$ cat config.mk
export PLATFORM = asap7
export DESIGN_NAME = pipe_pc_unit_flat
export DESIGN_NICKNAME = d
export VERILOG_FILES = /design/src/rtl/pipe_pc_if.sv /design/src/rtl/pipe_pc_unit.sv /design/src/flat_wrapper.sv
export SDC_FILE = /design/constraint.sdc
export NUM_CORES = 1
export LEC_CHECK = 0
export BUFFER_PORTS_ARGS = -buffer_cell BUFx2_ASAP7_75t_R
export CAP_MARGIN = 20
export CORE_MARGIN = 0.5
export CORE_UTILIZATION = 30
export CORNER = TC
export DETAILED_ROUTE_END_ITERATION = 6
export HOLD_SLACK_MARGIN = 12.0
export PLACE_DENSITY = 0.67
export RECOVER_POWER = 50
export SLEW_MARGIN = 10
export SYNTH_ARGS = -nofsm -noshare
export SYNTH_HDL_FRONTEND = slang
export SYNTH_SLANG_ARGS = --single-unit
export TNS_END_PERCENT = 1
$ cat constraint.sdc
# times in ps, capacitances in fF
create_clock -name clock -period 420 [get_ports clock]
set_clock_uncertainty 5 [all_clocks]
set_input_delay 42 -clock clock [delete_from_list [all_inputs] [get_ports clock]]
set_output_delay 42 -clock clock [all_outputs]
set_load 1 [all_outputs]
$ cat src/rtl/pipe_pc_if.sv
// pipe_pc_if: interface between the IF/ID control logic and the program counter unit.
//   Control side (master) drives the stall, branch, exception and RAS hints.
//   PC unit (slave) returns the fetch address, its increment and status flags.
//   wpcir      1 = PC may advance, 0 = stall
//   br_taken   branch/jump resolved taken in ID; br_target is its destination
//   exc_req    exception/interrupt request, forces the trap vector
//   call_push  call in ID; link_addr is pushed onto the return-address stack
//   ret_pop    return in ID; target predicted from the return-address stack
//   pc         current fetch address
//   pc_plus    pc + increment (combinational)
//   redirect   PC was loaded from a non-sequential source on the last edge
//   ras_hit    last accepted return used a stack entry
interface pipe_pc_if #(
  parameter int PC_W = 32
) ();
  logic            wpcir;
  logic            br_taken;
  logic [PC_W-1:0] br_target;
  logic            exc_req;
  logic            call_push;
  logic [PC_W-1:0] link_addr;
  logic            ret_pop;
  logic [PC_W-1:0] pc;
  logic [PC_W-1:0] pc_plus;
  logic            redirect;
  logic            ras_hit;

  modport master (
    output wpcir, br_taken, br_target, exc_req, call_push, link_addr, ret_pop,
    input  pc, pc_plus, redirect, ras_hit
  );

  modport slave (
    input  wpcir, br_taken, br_target, exc_req, call_push, link_addr, ret_pop,
    output pc, pc_plus, redirect, ras_hit
  );
endinterface

$ cat src/rtl/pipe_pc_unit.sv
// pipe_pc_unit: IF-stage program counter with next-PC selection.
//   Next-PC sources, highest priority first: trap vector (exc_req, even when
//   stalled), hold (wpcir=0), branch/jump target, return-address-stack
//   prediction, sequential increment. pc is purely registered.
// Ports:
//   clock      rising-edge clock
//   reset      synchronous, active-high; loads RESET_PC and clears the stack
//   bus        pipe_pc_if.slave (control inputs, pc/pc_plus/redirect/ras_hit)
// Configuration macro:
//   PIPE_PC_RAS_EN  defined   -> circular return-address stack of RAS_DEPTH entries
//                   undefined -> no stack; call/return hints ignored, ras_hit stays 0
module pipe_pc_unit #(
  parameter int              PC_W      = 32,
  parameter int              INC       = 4,
  parameter logic [PC_W-1:0] RESET_PC  = 'hFFFF_FFFC,
  parameter logic [PC_W-1:0] TRAP_VEC  = 'h0000_0008,
  parameter int              RAS_DEPTH = 4
) (
  input logic     clock,
  input logic     reset,
  pipe_pc_if.slave bus
);

  localparam logic [PC_W-1:0] INC_V = PC_W'(INC);

  // Sequential successor; the adder simply wraps past the top of the address space.
  function automatic logic [PC_W-1:0] wrap_inc(input logic [PC_W-1:0] a);
    return a + INC_V;
  endfunction

  logic [PC_W-1:0] pc_p0, pc_nx;
  logic            redirect_p0, redirect_nx;
  logic            ras_hit_p0, ras_hit_nx;
  logic            ras_take;   // stack popped with a valid prediction this edge
  logic [PC_W-1:0] ras_tgt;

`ifdef PIPE_PC_RAS_EN
  localparam int PTR_W = $clog2(RAS_DEPTH);
  localparam int CNT_W = PTR_W + 1;

  logic [PC_W-1:0]  ras_mem [RAS_DEPTH];
  logic [PTR_W-1:0] top_p0, top_nx;
  logic [CNT_W-1:0] cnt_p0, cnt_nx;
  logic             wr_en;
  logic [PTR_W-1:0] wr_ptr;

  // Stack bookkeeping. A pop is performed on any accepted edge even when a
  // taken branch overrides its prediction, so the stack tracks the program.
  always_comb begin
    top_nx   = top_p0;
    cnt_nx   = cnt_p0;
    wr_en    = 1'b0;
    wr_ptr   = top_p0;
    ras_take = 1'b0;
    ras_tgt  = ras_mem[top_p0];
    if (bus.exc_req) begin
      cnt_nx = '0;
    end else if (bus.wpcir) begin
      if (bus.call_push && bus.ret_pop) begin
        // Return then call: the top entry is consumed and replaced in place.
        wr_en = 1'b1;
        if (cnt_p0 == '0) cnt_nx = CNT_W'(1);
        else              ras_take = 1'b1;
      end else if (bus.call_push) begin
        wr_en  = 1'b1;
        wr_ptr = top_p0 + PTR_W'(1);
        top_nx = top_p0 + PTR_W'(1);
        // When full the write lands on the oldest entry and count saturates.
        if (cnt_p0 != CNT_W'(RAS_DEPTH)) cnt_nx = cnt_p0 + CNT_W'(1);
      end else if (bus.ret_pop && (cnt_p0 != '0)) begin
        ras_take = 1'b1;
        top_nx   = top_p0 - PTR_W'(1);
        cnt_nx   = cnt_p0 - CNT_W'(1);
      end
    end
  end

  always_ff @(posedge clock) begin
    if (reset) begin
      top_p0 <= '0;
      cnt_p0 <= '0;
    end else begin
      top_p0 <= top_nx;
      cnt_p0 <= cnt_nx;
    end
  end

  // Stack entries carry no reset; only the count decides what is valid.
  always_ff @(posedge clock) begin
    if (!reset && wr_en) ras_mem[wr_ptr] <= bus.link_addr;
  end
`else
  logic unused_ras_inputs;
  assign unused_ras_inputs = ^{bus.call_push, bus.ret_pop, bus.link_addr};
  assign ras_take = 1'b0;
  assign ras_tgt  = '0;
`endif

  // Next-PC selection
  always_comb begin
    pc_nx       = pc_p0;
    redirect_nx = redirect_p0;
    ras_hit_nx  = ras_hit_p0;
    if (bus.exc_req) begin
      pc_nx       = TRAP_VEC;
      redirect_nx = 1'b1;
    end else if (bus.wpcir) begin
      ras_hit_nx = 1'b0;
      if (bus.br_taken) begin
        pc_nx       = bus.br_target;
        redirect_nx = 1'b1;
      end else if (ras_take) begin
        pc_nx       = ras_tgt;
        redirect_nx = 1'b1;
        ras_hit_nx  = 1'b1;
      end else begin
        pc_nx       = wrap_inc(pc_p0);
        redirect_nx = 1'b0;
      end
    end
  end

  // PC register stage
  always_ff @(posedge clock) begin
    if (reset) begin
      pc_p0       <= RESET_PC;
      redirect_p0 <= 1'b0;
      ras_hit_p0  <= 1'b0;
    end else begin
      pc_p0       <= pc_nx;
      redirect_p0 <= redirect_nx;
      ras_hit_p0  <= ras_hit_nx;
    end
  end

  assign bus.pc       = pc_p0;
  assign bus.pc_plus  = wrap_inc(pc_p0);
  assign bus.redirect = redirect_p0;
  assign bus.ras_hit  = ras_hit_p0;

endmodule

$ cat src/flat_wrapper.sv
// flat-port wrapper written by rule: the top's interface ports become plain ports
module pipe_pc_unit_flat 
#(
  parameter int              PC_W      = 32,
  parameter int              INC       = 4,
  parameter logic [PC_W-1:0] RESET_PC  = 'hFFFF_FFFC,
  parameter logic [PC_W-1:0] TRAP_VEC  = 'h0000_0008,
  parameter int              RAS_DEPTH = 4
)
  (clock, reset, bus_wpcir, bus_br_taken, bus_br_target, bus_exc_req, bus_call_push, bus_link_addr, bus_ret_pop, bus_pc, bus_pc_plus, bus_redirect, bus_ras_hit);
  pipe_pc_if #(.PC_W(PC_W)) bus_i ();
  input logic clock;
  input logic reset;
  input wire logic [$bits(bus_i.wpcir)-1:0] bus_wpcir;
  input wire logic [$bits(bus_i.br_taken)-1:0] bus_br_taken;
  input wire logic [$bits(bus_i.br_target)-1:0] bus_br_target;
  input wire logic [$bits(bus_i.exc_req)-1:0] bus_exc_req;
  input wire logic [$bits(bus_i.call_push)-1:0] bus_call_push;
  input wire logic [$bits(bus_i.link_addr)-1:0] bus_link_addr;
  input wire logic [$bits(bus_i.ret_pop)-1:0] bus_ret_pop;
  output wire logic [$bits(bus_i.pc)-1:0] bus_pc;
  output wire logic [$bits(bus_i.pc_plus)-1:0] bus_pc_plus;
  output wire logic [$bits(bus_i.redirect)-1:0] bus_redirect;
  output wire logic [$bits(bus_i.ras_hit)-1:0] bus_ras_hit;
  assign bus_i.wpcir = bus_wpcir;
  assign bus_i.br_taken = bus_br_taken;
  assign bus_i.br_target = bus_br_target;
  assign bus_i.exc_req = bus_exc_req;
  assign bus_i.call_push = bus_call_push;
  assign bus_i.link_addr = bus_link_addr;
  assign bus_i.ret_pop = bus_ret_pop;
  assign bus_pc = bus_i.pc;
  assign bus_pc_plus = bus_i.pc_plus;
  assign bus_redirect = bus_i.redirect;
  assign bus_ras_hit = bus_i.ras_hit;
  pipe_pc_unit #(.PC_W(PC_W), .INC(INC), .RESET_PC(RESET_PC), .TRAP_VEC(TRAP_VEC), .RAS_DEPTH(RAS_DEPTH)) u_core (.clock(clock), .reset(reset), .bus(bus_i));
endmodule
Yosys cells after proc, flatten, opt, wreduce, memory -nomap -nowiden
Cells that the tools add are included.
W data, S select, Z words.
{ "op_classes": {"shift": 0, "order_cmp": 0, "reduce_logical": 2, "add_sub_neg": 1, "eq_ne": 0, "n_div": 0, "n_mux": 6, "bitwise": 0, "n_mul": 0} }
{ "ops": {"columns": ["operator", "count"], "rows": [
  ["$mux W32", 3],
  ["$add A32 B3 Y32 const B", 1],
  ["$mux W1", 3],
  ["$reduce_bool A2 Y1", 1],
  ["$reduce_or A2 Y1", 1]
]} }
{ "word_totals": {"inputBits": 71, "rom_bits": 0, "elab_cells": 12, "latch_bits": 0, "ram_bits": 0, "memories": 0, "ff_bits": 33, "output_inout_bits": 66} }

Depth between registers and ports, before layout
Gate-level depths: netlist of the first run.
{ "logic_depth": {"depth_word": 4, "depth_mapped": 8, "mapped_depth_nobuf": 5} }

Least setup slack after synthesis of the first run
OpenSTA, ideal clock, no wires.
{ "synth_path": {"kind": "reg-to-output", "startpoint": "register u_core.pc_p0[2] (netlist: u_core.bus.pc[2])", "endpoint": "output port bus_pc_plus[28]", "arrival_time_ps": 274.9, "path_slack_ps": 98.1, "t_required_ps": 373.0, "stages_incl_launch_ff": 8, "path_buffers": 3, "cell_sequence": "DFFHQNx1 OR4x1 BUFx6f OR3x1 BUFx6f BUFx12f NOR3x1 XNOR2x2"} }
{ "synth_between": {"elab_chain_len": 1} }
{ "synth_lines": {"columns": ["element", "line", "rtl"], "rows": [
  ["start, declared", "pipe_pc_unit.sv:31", "logic [PC_W-1:0] pc_p0, pc_nx;"],
  ["start signal, assigned", "pipe_pc_unit.sv:130", "pc_p0 <= pc_nx;"],
  ["$add A32 B3 Y32", "pipe_pc_unit.sv:28", "return a + INC_V;"],
  ["end, declared", "flat_wrapper.sv:22", "output wire logic [$bits(bus_i.pc_plus)-1:0] bus_pc_plus;"]
]} }
No other way between the ends.

Final worst setup path of the first run
{ "layout_path": {"startpoint": "register u_core.pc_p0[12] (netlist: u_core.bus.pc[12])", "endpoint": "output port bus_pc_plus[28]"} }
Same word-level chain as after synthesis.

==> metrics.txt, run 1 <==
clock latency on the worst-skew pair=52 ps; vias=2,719; CP Max Fanout=17; Worst Tran Pin Value=181 ps; share of cells above drive strength 1=a little under half; Leak=about 0.030 uW; DIE HEIGHT=between 10 and 15 microns; # diodes=0; Starting Density=a little under a third; TritonCTS Buffers=5; TNS Setup=0 ps; Fmax achieved=2530 MHz; WL per Instance=roughly 1.8 microns; Root Driver=BUFx2; H-tree depth=2; Mapped Area=around 31 sq um; vias per cell=~6.5; Hold Path Class=input pin to register; Worst Setup SP=u_core.bus.pc[12]; Area Growth Syn to Fin=29.6%; # rows=37; startpoint types=register; Yosys warning count=1; syn_area_per_cell=roughly 0.12 sq um; I/O Pins=137; core area=roughly 100 sq um; GPL Wtd Cong=roughly 0.54; final period utilization=a little over nine tenths; Non-Filler Instances=420; Syn Nets=320; Placed Instances=between 400 and 500; first-pass GRT wire length=roughly 1200 microns; final hold violation count=0; DP HPWL=around 560 microns; Finished Core Util=39.7%; Die Area=roughly 120 sq um; commonest register cell after synthesis=DFFHQNx1; Global Route Usage Sum=between 7 and 8%; Post-DP Area=just under 40 sq um; sequential share of the synthesized area=roughly 31%; number of global-route vias before repair=2,650; RSZ-0062 raised after global routing=no; post-layout instance area=about 40 sq um; Filler cells=548; antenna viol nets, final=0; worst reg-to-reg path cell count=5; postcts setup bufs=0; Reg2Reg Setup Slack=between 100 and 150 ps; Max VDD drop=0.00148 V; RR Endpoint=u_core.bus.pc[30]; crit path DAT=348 ps; total global routing overflow=0; biggest area consumer among synthesized cells=DFFHQNx1; post-synth top area share=a little under a third; Synth Register Bits=33; Remaining DRCs=0; synthesized instance count=between 200 and 250; I/O Buffers=between 100 and 150; Clock Path Buffers=2; min cycle time layout=395 ps; clock-pin slew on the worst setup and hold paths=approximately 34 ps; Required @ worst endpoint=between 300 and 400 ps; fin nets=around 420; maxcap violations=0; max_slew headroom=a little over two fifths; synth unique cells=27; Crit. End Element=output port; Slew Limit Fails=0; Synth area leaders=DFFHQNx1 (31%), AO221x1 (13%), XNOR2x2 (8.8%); RR Startpoint=u_core.bus.pc[12]; number of DRC markers in iteration 0=33; outcome=complete, no violations; Post-Route WL=between 700 and 800 microns; Final Setup Violations=0; critical path capture point=bus_pc_plus[28]; Die X=around 11 microns; Pwr Total=250 uW; Setup CP Type=register to output port; asr flop ratio synth=0%; pwr dens=roughly 6200 mW/mm^2; largest net degree at the start of global routing=33; 1st-pass router iterations=4; Clock Sinks=33; TritonCTS clock tree=done
## power by group
part	total (uW)	internal, uW	switching, uW
clock	63.6	30.7	33.0
sequential	107	99.4	7.87
combinational	78.9	43.8	35.0
## worst min path at each step
stage | start | depth (start not counted) | slack (ps) | to
2_1_floorplan | bus_exc_req | 2 | 47 | u_core.bus.pc[3]
3_3_place_gp | u_core.bus.redirect | 2 | 69 | u_core.bus.redirect
3_5_place_dp | u_core.bus.redirect | 2 | 69 | u_core.bus.redirect
4_1_cts | bus_br_target[12] | 3 | 20 | u_core.bus.pc[12]
5_1_grt | bus_wpcir | 3 | 18 | u_core.bus.pc[3]
6_report | bus_br_target[12] | 3 | 20 | u_core.bus.pc[12]
## cells in the mapped netlist, types with 2 or more instances
library cell / count
OR4x1: 9
DFFHQNx1: 33
NOR2x1: 8
INVx1: 36
AO21x2: 3
OR2x2: 4
BUFx2: 16
AOI21x1: 4
AO21x1: 27
OA211x2: 4
XNOR2x1: 2
AO221x1: 28
BUFx6f: 2
OR5x1: 2
OR3x1: 19
AND3x1: 3
AND2x2: 13
NAND2x1: 6
XNOR2x2: 17
OAI21x1: 6
## worst max-delay path: stages, from the launching register on
cell	delay, ps
DFFHQNx1	70
OR5x1	52
OR3x2	61
NOR3x1	42
XNOR2x2	43
BUFx2	20
## sequential cells by signal, indices dropped and copies added (netlist names)
signal               cells
u_core.bus.pc           32
u_core.bus.redirect      1
## cells by family (layout without fill, tap and decap cells)
family | count (synthesis) | in the layout | synth area share (%)
AND/OR/NAND/NOR | 66 | 66 | 19.7
buffers and inverters | 55 | 152 | 10.7
AO/OA/AOI/OAI | 74 | 74 | 27.9
other | 1 | 1 | 0.142
flip-flops | 33 | 33 | 31.1
XOR/XNOR | 20 | 20 | 10.5
## layout make-up
cell class / count / area (sq um) / area share, %
flip-flops and latches: 33 / 9.62 / 24.0
clock buffers: 8 / 0.802 / 2.00
multi-input cells: 160 / 17.9 / 44.8
repair buffers: 108 / 7.89 / 19.7
tie cells: 1 / 0.0437 / 0.109
well taps: 74 / 2.16 / 5.39
inverters: 36 / 1.57 / 3.93
## layout by cell type, fill, tap and decap left out, types with 2 or more instances in the layout
cell / synthesis / routed
BUFx2: 16 / 112
INVx1: 36 / 36
DFFHQNx1: 33 / 33
AO221x1: 28 / 28
AO21x1: 27 / 27
OR3x1: 19 / 18
XNOR2x2: 17 / 17
AND2x2: 13 / 13
OR4x1: 9 / 9
NOR2x1: 8 / 8
OAI21x1: 6 / 6
NAND2x1: 6 / 6
OR2x2: 4 / 4
AOI21x1: 4 / 4
OA211x2: 4 / 4
AND3x1: 3 / 3
AO21x2: 3 / 3
OR5x1: 2 / 2
XNOR2x1: 2 / 2
BUFx4f: 0 / 2
## layer usage
metal	up-vias	routed length, microns	track usage (%)
M7	-	0	0
M6	0	0	0
M5	0	34	2.44
M4	62	67	2.82
M3	174	353	14.7
M2	1421	292	15.9
M1	1062	-	-
## timing repair
item	4_1_cts	5_1_grt
endpoints found under the setup margin	0	4
hold buffers	3	0
hold endpoints to repair	3	0
resized for setup	0	1
## through the flow
step           setup slack, ps  hold WS, ps
5_1_grt                   15.0         18.0
3_3_place_gp              68.4         68.6
6_report                  25.2         20.5
4_1_cts                   2.86         19.8
3_5_place_dp              67.8         69.0
2_1_floorplan             98.1         47.5
Note: power is estimated with default switching activity, not from simulation.
==> run 2, diff against run 1 <==
--- a/config.mk
+++ b/config.mk
@@ -7,12 +7,14 @@
 export LEC_CHECK = 0
 export BUFFER_PORTS_ARGS = -buffer_cell BUFx2_ASAP7_75t_R
 export CAP_MARGIN = 20
+export CELL_PAD_IN_SITES_DETAIL_PLACEMENT = 0
+export CELL_PAD_IN_SITES_GLOBAL_PLACEMENT = 2
 export CORE_MARGIN = 0.5
-export CORE_UTILIZATION = 30
+export CORE_UTILIZATION = 26
 export CORNER = TC
 export DETAILED_ROUTE_END_ITERATION = 6
 export HOLD_SLACK_MARGIN = 12.0
-export PLACE_DENSITY = 0.67
+export PLACE_DENSITY = 0.9
 export RECOVER_POWER = 50
 export SLEW_MARGIN = 10
 export SYNTH_ARGS = -nofsm -noshare
==> run 2 against run 1 <==
Utilization down 4.9 points. Design area up 1.8%. Cell count up 1.4%. Worst hold slack worse by 0.53 ps. Sequential power about the same. Non-clock buffer count unchanged. Setup slack better by 1.6 ps. Register-to-register slack better by 4 ps. Clock-buffer cell count unchanged. Highest routed layer unchanged. Total power up 15%.
==> metrics.txt, run 2 (synthesized netlist as in run 1, its figures left out) <==
outcome=complete, no violations; Max VDD drop=0.00339 V (+130%); Post-Route WL=768 microns (+2.7%); startpoint types=register; Required @ worst endpoint=373 ps (about the same); pwr dens=7020 mW/mm^2 (+13%); total global routing overflow=0 (unchanged); Clock Sinks=33 (unchanged); Leak=0.0309 uW (+3.4%); clock latency on the worst-skew pair=56 ps (+4 ps); Die X=11.9 microns (+6.7%); WL M2=305 microns (+4.5%); CP Max Fanout=17 (unchanged); RSZ-0062 raised after global routing=no; fin nets=416 (unchanged); Remaining DRCs=0 (unchanged); I/O Pins=137 (unchanged); TritonCTS Buffers=5 (unchanged); Setup CP Type=register to output port; clock-pin slew on the worst setup and hold paths=24 ps (-10 ps); Slew Limit Fails=0 (unchanged); # diodes=0 (unchanged); Placed Instances=415 (+1.5%); M4 WL=71 microns (+6.0%); min cycle time layout=393 ps (-1.60 ps); Final Setup Violations=0 (unchanged); final hold violation count=0 (unchanged); DIE HEIGHT=11.9 microns (+6.7%); vias=2,657 (-2.3%); antenna viol nets, final=0 (unchanged); I/O Buffers=101 (unchanged); final period utilization=93.6% (-0.38 points); share of cells above drive strength 1=46.5% (unchanged); Clock Path Buffers=2 (unchanged); first-pass GRT wire length=1200 microns (+1.6%); max_slew headroom=43.0% (-0.33 points); Post-DP Area=39.2 sq um (+0.45%); number of global-route vias before repair=2,582 (-2.6%); maxcap violations=0 (unchanged); TNS Setup=0 ps (unchanged); vias per cell=6.24 (-3.7%); Non-Filler Instances=426 (+1.4%); # rows=40 (+8.1%); M3 wire len=356 microns (+0.85%); commonest non-fill, non-tap cell in the layout=BUFx2; Hold Path Class=input pin to register; most frequent cells in the layout=BUFx2 (107), INVx1 (36), DFFHQNx1 (33), AO221x1 (28), AO21x1 (27); H-tree depth=2 (unchanged); WL per Instance=1.80 microns (+1.2%); Die Area=142 sq um (+14%); DP HPWL=575 microns (+3.4%); core area=117 sq um (+16%); crit path DAT=346 ps (-2 ps); Starting Density=26.4% (-4.3 points); number of DRC markers in iteration 0=128 (+290%); Fmax achieved=2540 MHz (+0.41%); GPL Wtd Cong=0.527 (-2.3%); Area Growth Syn to Fin=31.9%; Largest register FFs=32 (unchanged); Worst Tran Pin Value=182 ps (+1.05 ps); Global Route Usage Sum=6.63% (-0.74 points); Crit. End Element=output port; post-layout instance area=40.8 sq um (+1.8%); postcts setup bufs=0 (unchanged); 1st-pass router iterations=4 (unchanged); largest net degree at the start of global routing=33 (unchanged); Root Driver=BUFx4; TritonCTS clock tree=done
run 2: path summary, 6_finish.rpt:
path         slack (ps)                   to  cells after the start                start
max                  27      bus_pc_plus[28]                      5    u_core.bus.pc[12]
min                  20     u_core.bus.pc[3]                      3            bus_wpcir
max reg2reg         117    u_core.bus.pc[30]                      5     u_core.bus.pc[9]
min reg2reg          70  u_core.bus.redirect                      2  u_core.bus.redirect
run 2: what timing repair did:
action                                 CTS  global route
endpoints found under the hold margin    3             0
hold buffers                             3             0
gates resized for setup                  0             1
setup endpoints to repair                0             4
run 2: report_power, final:
group          leakage, uW  switching [uW]  total, uW  internal, uW
Clock              0.00193            34.7       99.7          65.0
Sequential         0.00749            8.00        108          99.7
Combinational       0.0214            35.0       78.9          43.9
Total               0.0309            77.8        286           208
run 2: worst max-delay path, stage by stage, from the launching register on:
cell	delay [ps]
DFFHQNx1	67
OR5x1	51
OR3x2	62
NOR3x1	42
XNOR2x2	43
BUFx2	20
run 2: final cells by class:
cell class,count,area [sq um]
fill,616,76.5
tie,1,0.0437
inverter,36,1.57
multi-input combinational,160,17.9
tap,80,2.33
clock buffer,8,1.36
timing repair buffer,108,7.89
sequential,33,9.62
run 2: layer usage:
metal  track usage, %  vias up  share of wire (%)
M7                  0        -                  0
M5               2.36        0                4.6
M1                  -     1063                  -
M3               12.7      177                 46
M6                  0        0                  0
M4               2.11       59                9.2
M2               15.4     1358                 40
run 2: per-stage QoR:
| step | total power, uW | hold slack (ps) | setup WS, ps | utilization, % |
|---|---|---|---|---|
| floorplan | 162 | 47.5 | 98.1 | - |
| global placement | 190 | 70.3 | 68.0 | 33.5 |
| detailed placement | 190 | 69.7 | 67.7 | 33.5 |
| CTS | 289 | 19.0 | 3.89 | 34.8 |
| global route | 295 | 18.8 | 16.4 | 34.8 |
| finish | 286 | 19.9 | 26.8 | 34.8 |
==> run 3, diff against run 2 <==
==> constraint.sdc (replaced) <==
# times in ps, capacitances in fF
create_clock -name clock -period 420 [get_ports clock]
set_clock_uncertainty 5 [all_clocks]
set_input_delay 84 -clock clock [delete_from_list [all_inputs] [get_ports clock]]
set_output_delay 84 -clock clock [all_outputs]
set_load 1 [all_outputs]
==> run 3 against run 2 <==
Total power fell by 6.8%. Register-to-register slack gained 4 ps. Sequential power about the same. Setup slack lost 20 ps. Critical path depth is 1 higher. Largest power group unchanged. Highest routed layer unchanged.
==> metrics.txt, run 3 (synthesized netlist as in run 1, its figures left out) <==
fin nets=430 (+3.4%); RSZ-0062 raised after global routing=yes; pwr dens=6370 mW/mm^2 (-9.3%); Hold Path Class=input pin to register; pre-CTS setup slack=52.8 ps (-14.9 ps); share of cells above drive strength 1=48.6% (+2.1 points); I/O Pins=137 (unchanged); clock latency on the worst-skew pair=55 ps (about the same); Clock Path Buffers=2 (unchanged); Global Route Usage Sum=6.99% (+0.36 points); max_slew headroom=40.8% (-2.2 points); Worst Setup Slack, final=7.06 ps (-19.8 ps); startpoint types=register; vias per cell=6.34 (+1.7%); Root Driver=BUFx4; Filler cells=606 (-1.6%); H-tree depth=2 (unchanged); min cycle time layout=413 ps (+19.8 ps); clock-pin slew on the worst setup and hold paths=21 ps (-3 ps); Required @ worst endpoint=331 ps (-42 ps); Hold WS=53.9 ps (+33.9 ps); TritonCTS Buffers=5 (unchanged); Post-Route WL=803 microns (+4.6%); number of global-route vias before repair=2,666 (+3.3%); number of DRC markers in iteration 0=82 (-36%); GPL Wtd Cong=0.527 (about the same); # rows=40 (unchanged); # diodes=0 (unchanged); final period utilization=98.3% (+4.7 points); Register Area=9.62 sq um (unchanged); Fmax achieved=2420 MHz (-4.8%); TritonCTS clock tree=done; final hold violation count=0 (unchanged); commonest non-fill, non-tap cell in the layout=BUFx2; WL per Instance=1.83 microns (+1.2%); I/O Buffers=101 (unchanged); 1st-pass router iterations=4 (unchanged); outcome=complete, no violations; Area Growth Syn to Fin=35.6%; area of the multi-input gates=18.2 sq um (+1.1%); most frequent cells in the layout=BUFx2 (108), INVx1 (36), DFFHQNx1 (33), AO221x1 (28), AO21x1 (27); Largest register FFs=32 (unchanged); crit path DAT=324 ps (-22 ps); Slew Limit Fails=0 (unchanged); Pwr Total=267 uW (-6.8%); maxcap violations=0 (unchanged); vias=2,790 (+5.0%); total global routing overflow=0 (unchanged); Final Setup Violations=0 (unchanged); Setup CP Type=register to output port; Crit. End Element=output port; DIE HEIGHT=11.9 microns (unchanged); Max VDD drop=0.00190 V (-44%); largest net degree at the start of global routing=33 (unchanged); Starting Density=26.4% (unchanged); Worst Tran Pin Value=189 ps (+6.90 ps); core area=117 sq um (unchanged); Finished Core Util=35.7% (+0.96 points); Remaining DRCs=0 (unchanged); Die Area=142 sq um (unchanged); first-pass GRT wire length=1230 microns (+3.0%); Die X=11.9 microns (unchanged); antenna viol nets, final=0 (unchanged); CP Max Fanout=17 (unchanged); Leak=0.0326 uW (+5.8%); Clock Sinks=33 (unchanged); DP HPWL=582 microns (+1.1%); Reg2Reg Setup Slack=121 ps (+4 ps)
-- run 3: changes by cell type in the layout (fill, tap and decap cells not counted) --
cell | previous run | this run
BUFx2 | 107 | 108
BUFx24 | 1 | 0
BUFx3 | 1 | 14
BUFx6f | 0 | 1
NOR3x1 | 1 | 0
NOR3x2 | 0 | 1
OR2x2 | 4 | 3
OR2x6 | 0 | 1
OR3x1 | 18 | 19
OR3x2 | 1 | 0
-- run 3: worst max-delay path, cell delays in order (launching register included) --
cell and delay, ps:
DFFHQNx1 55, OR4x1 52, OR3x1 36, BUFx6f 26, OR4x1 44, XNOR2x2 33, BUFx3 17
-- run 3: power breakdown --
| part | internal, uW | total (uW) | switching, uW |
|---|---|---|---|
| sequential | 99.8 | 106 | 6.12 |
| clock | 43.7 | 75.6 | 32.0 |
| combinational | 46.9 | 85.2 | 38.3 |
| total | 190 | 267 | 76.4 |
-- run 3: final timing paths --
path / depth (start not counted) / start / endpoint
max: 6 / u_core.bus.pc[5] / bus_pc_plus[30]
max reg2reg: 8 / u_core.bus.pc[5] / u_core.bus.pc[14]
min reg2reg: 2 / u_core.bus.redirect / u_core.bus.redirect
min: 2 / bus_br_target[0] / u_core.bus.pc[0]
-- run 3: repair_timing --
action / 4_1_cts / 5_1_grt
pin swaps: 2 / 5
setup endpoints to repair: 9 / 2
setup buffers: 11 / 5
hold buffers: 0 / 0
resized for setup: 4 / 3
-- run 3: per-stage QoR --
stage	cell area (sq um)	TNS, ps	cells
2_1_floorplan	30.9	0	249
3_3_place_gp	39.3	0	416
3_5_place_dp	39.3	0	416
4_1_cts	41.5	0	435
5_1_grt	41.9	-3.63	440
6_report	41.9	0	440
-- run 3: cell type report --
class                           instances  area share [%]
Multi-Input combinational cell        160            43.3
Sequential cell                        33            23.0
Timing Repair Buffer                  122            21.9
Tap cell                               80            5.57
Inverter                               36            3.76
Clock buffer                            8            2.37
Tie cell                                1           0.104
-- run 3: routing by layer --
layer / part of all wire [%] / vias to the layer above / routed length (microns) / GRT usage, %
M7: 0 / - / 0 / 0
M5: 4.9 / 0 / 39 / 2.72
M3: 47 / 166 / 381 / 13.7
M6: 0 / 0 / 0 / 0
M2: 39 / 1469 / 312 / 15.2
M1: - / 1091 / - / -
M4: 8.7 / 64 / 70 / 2.61
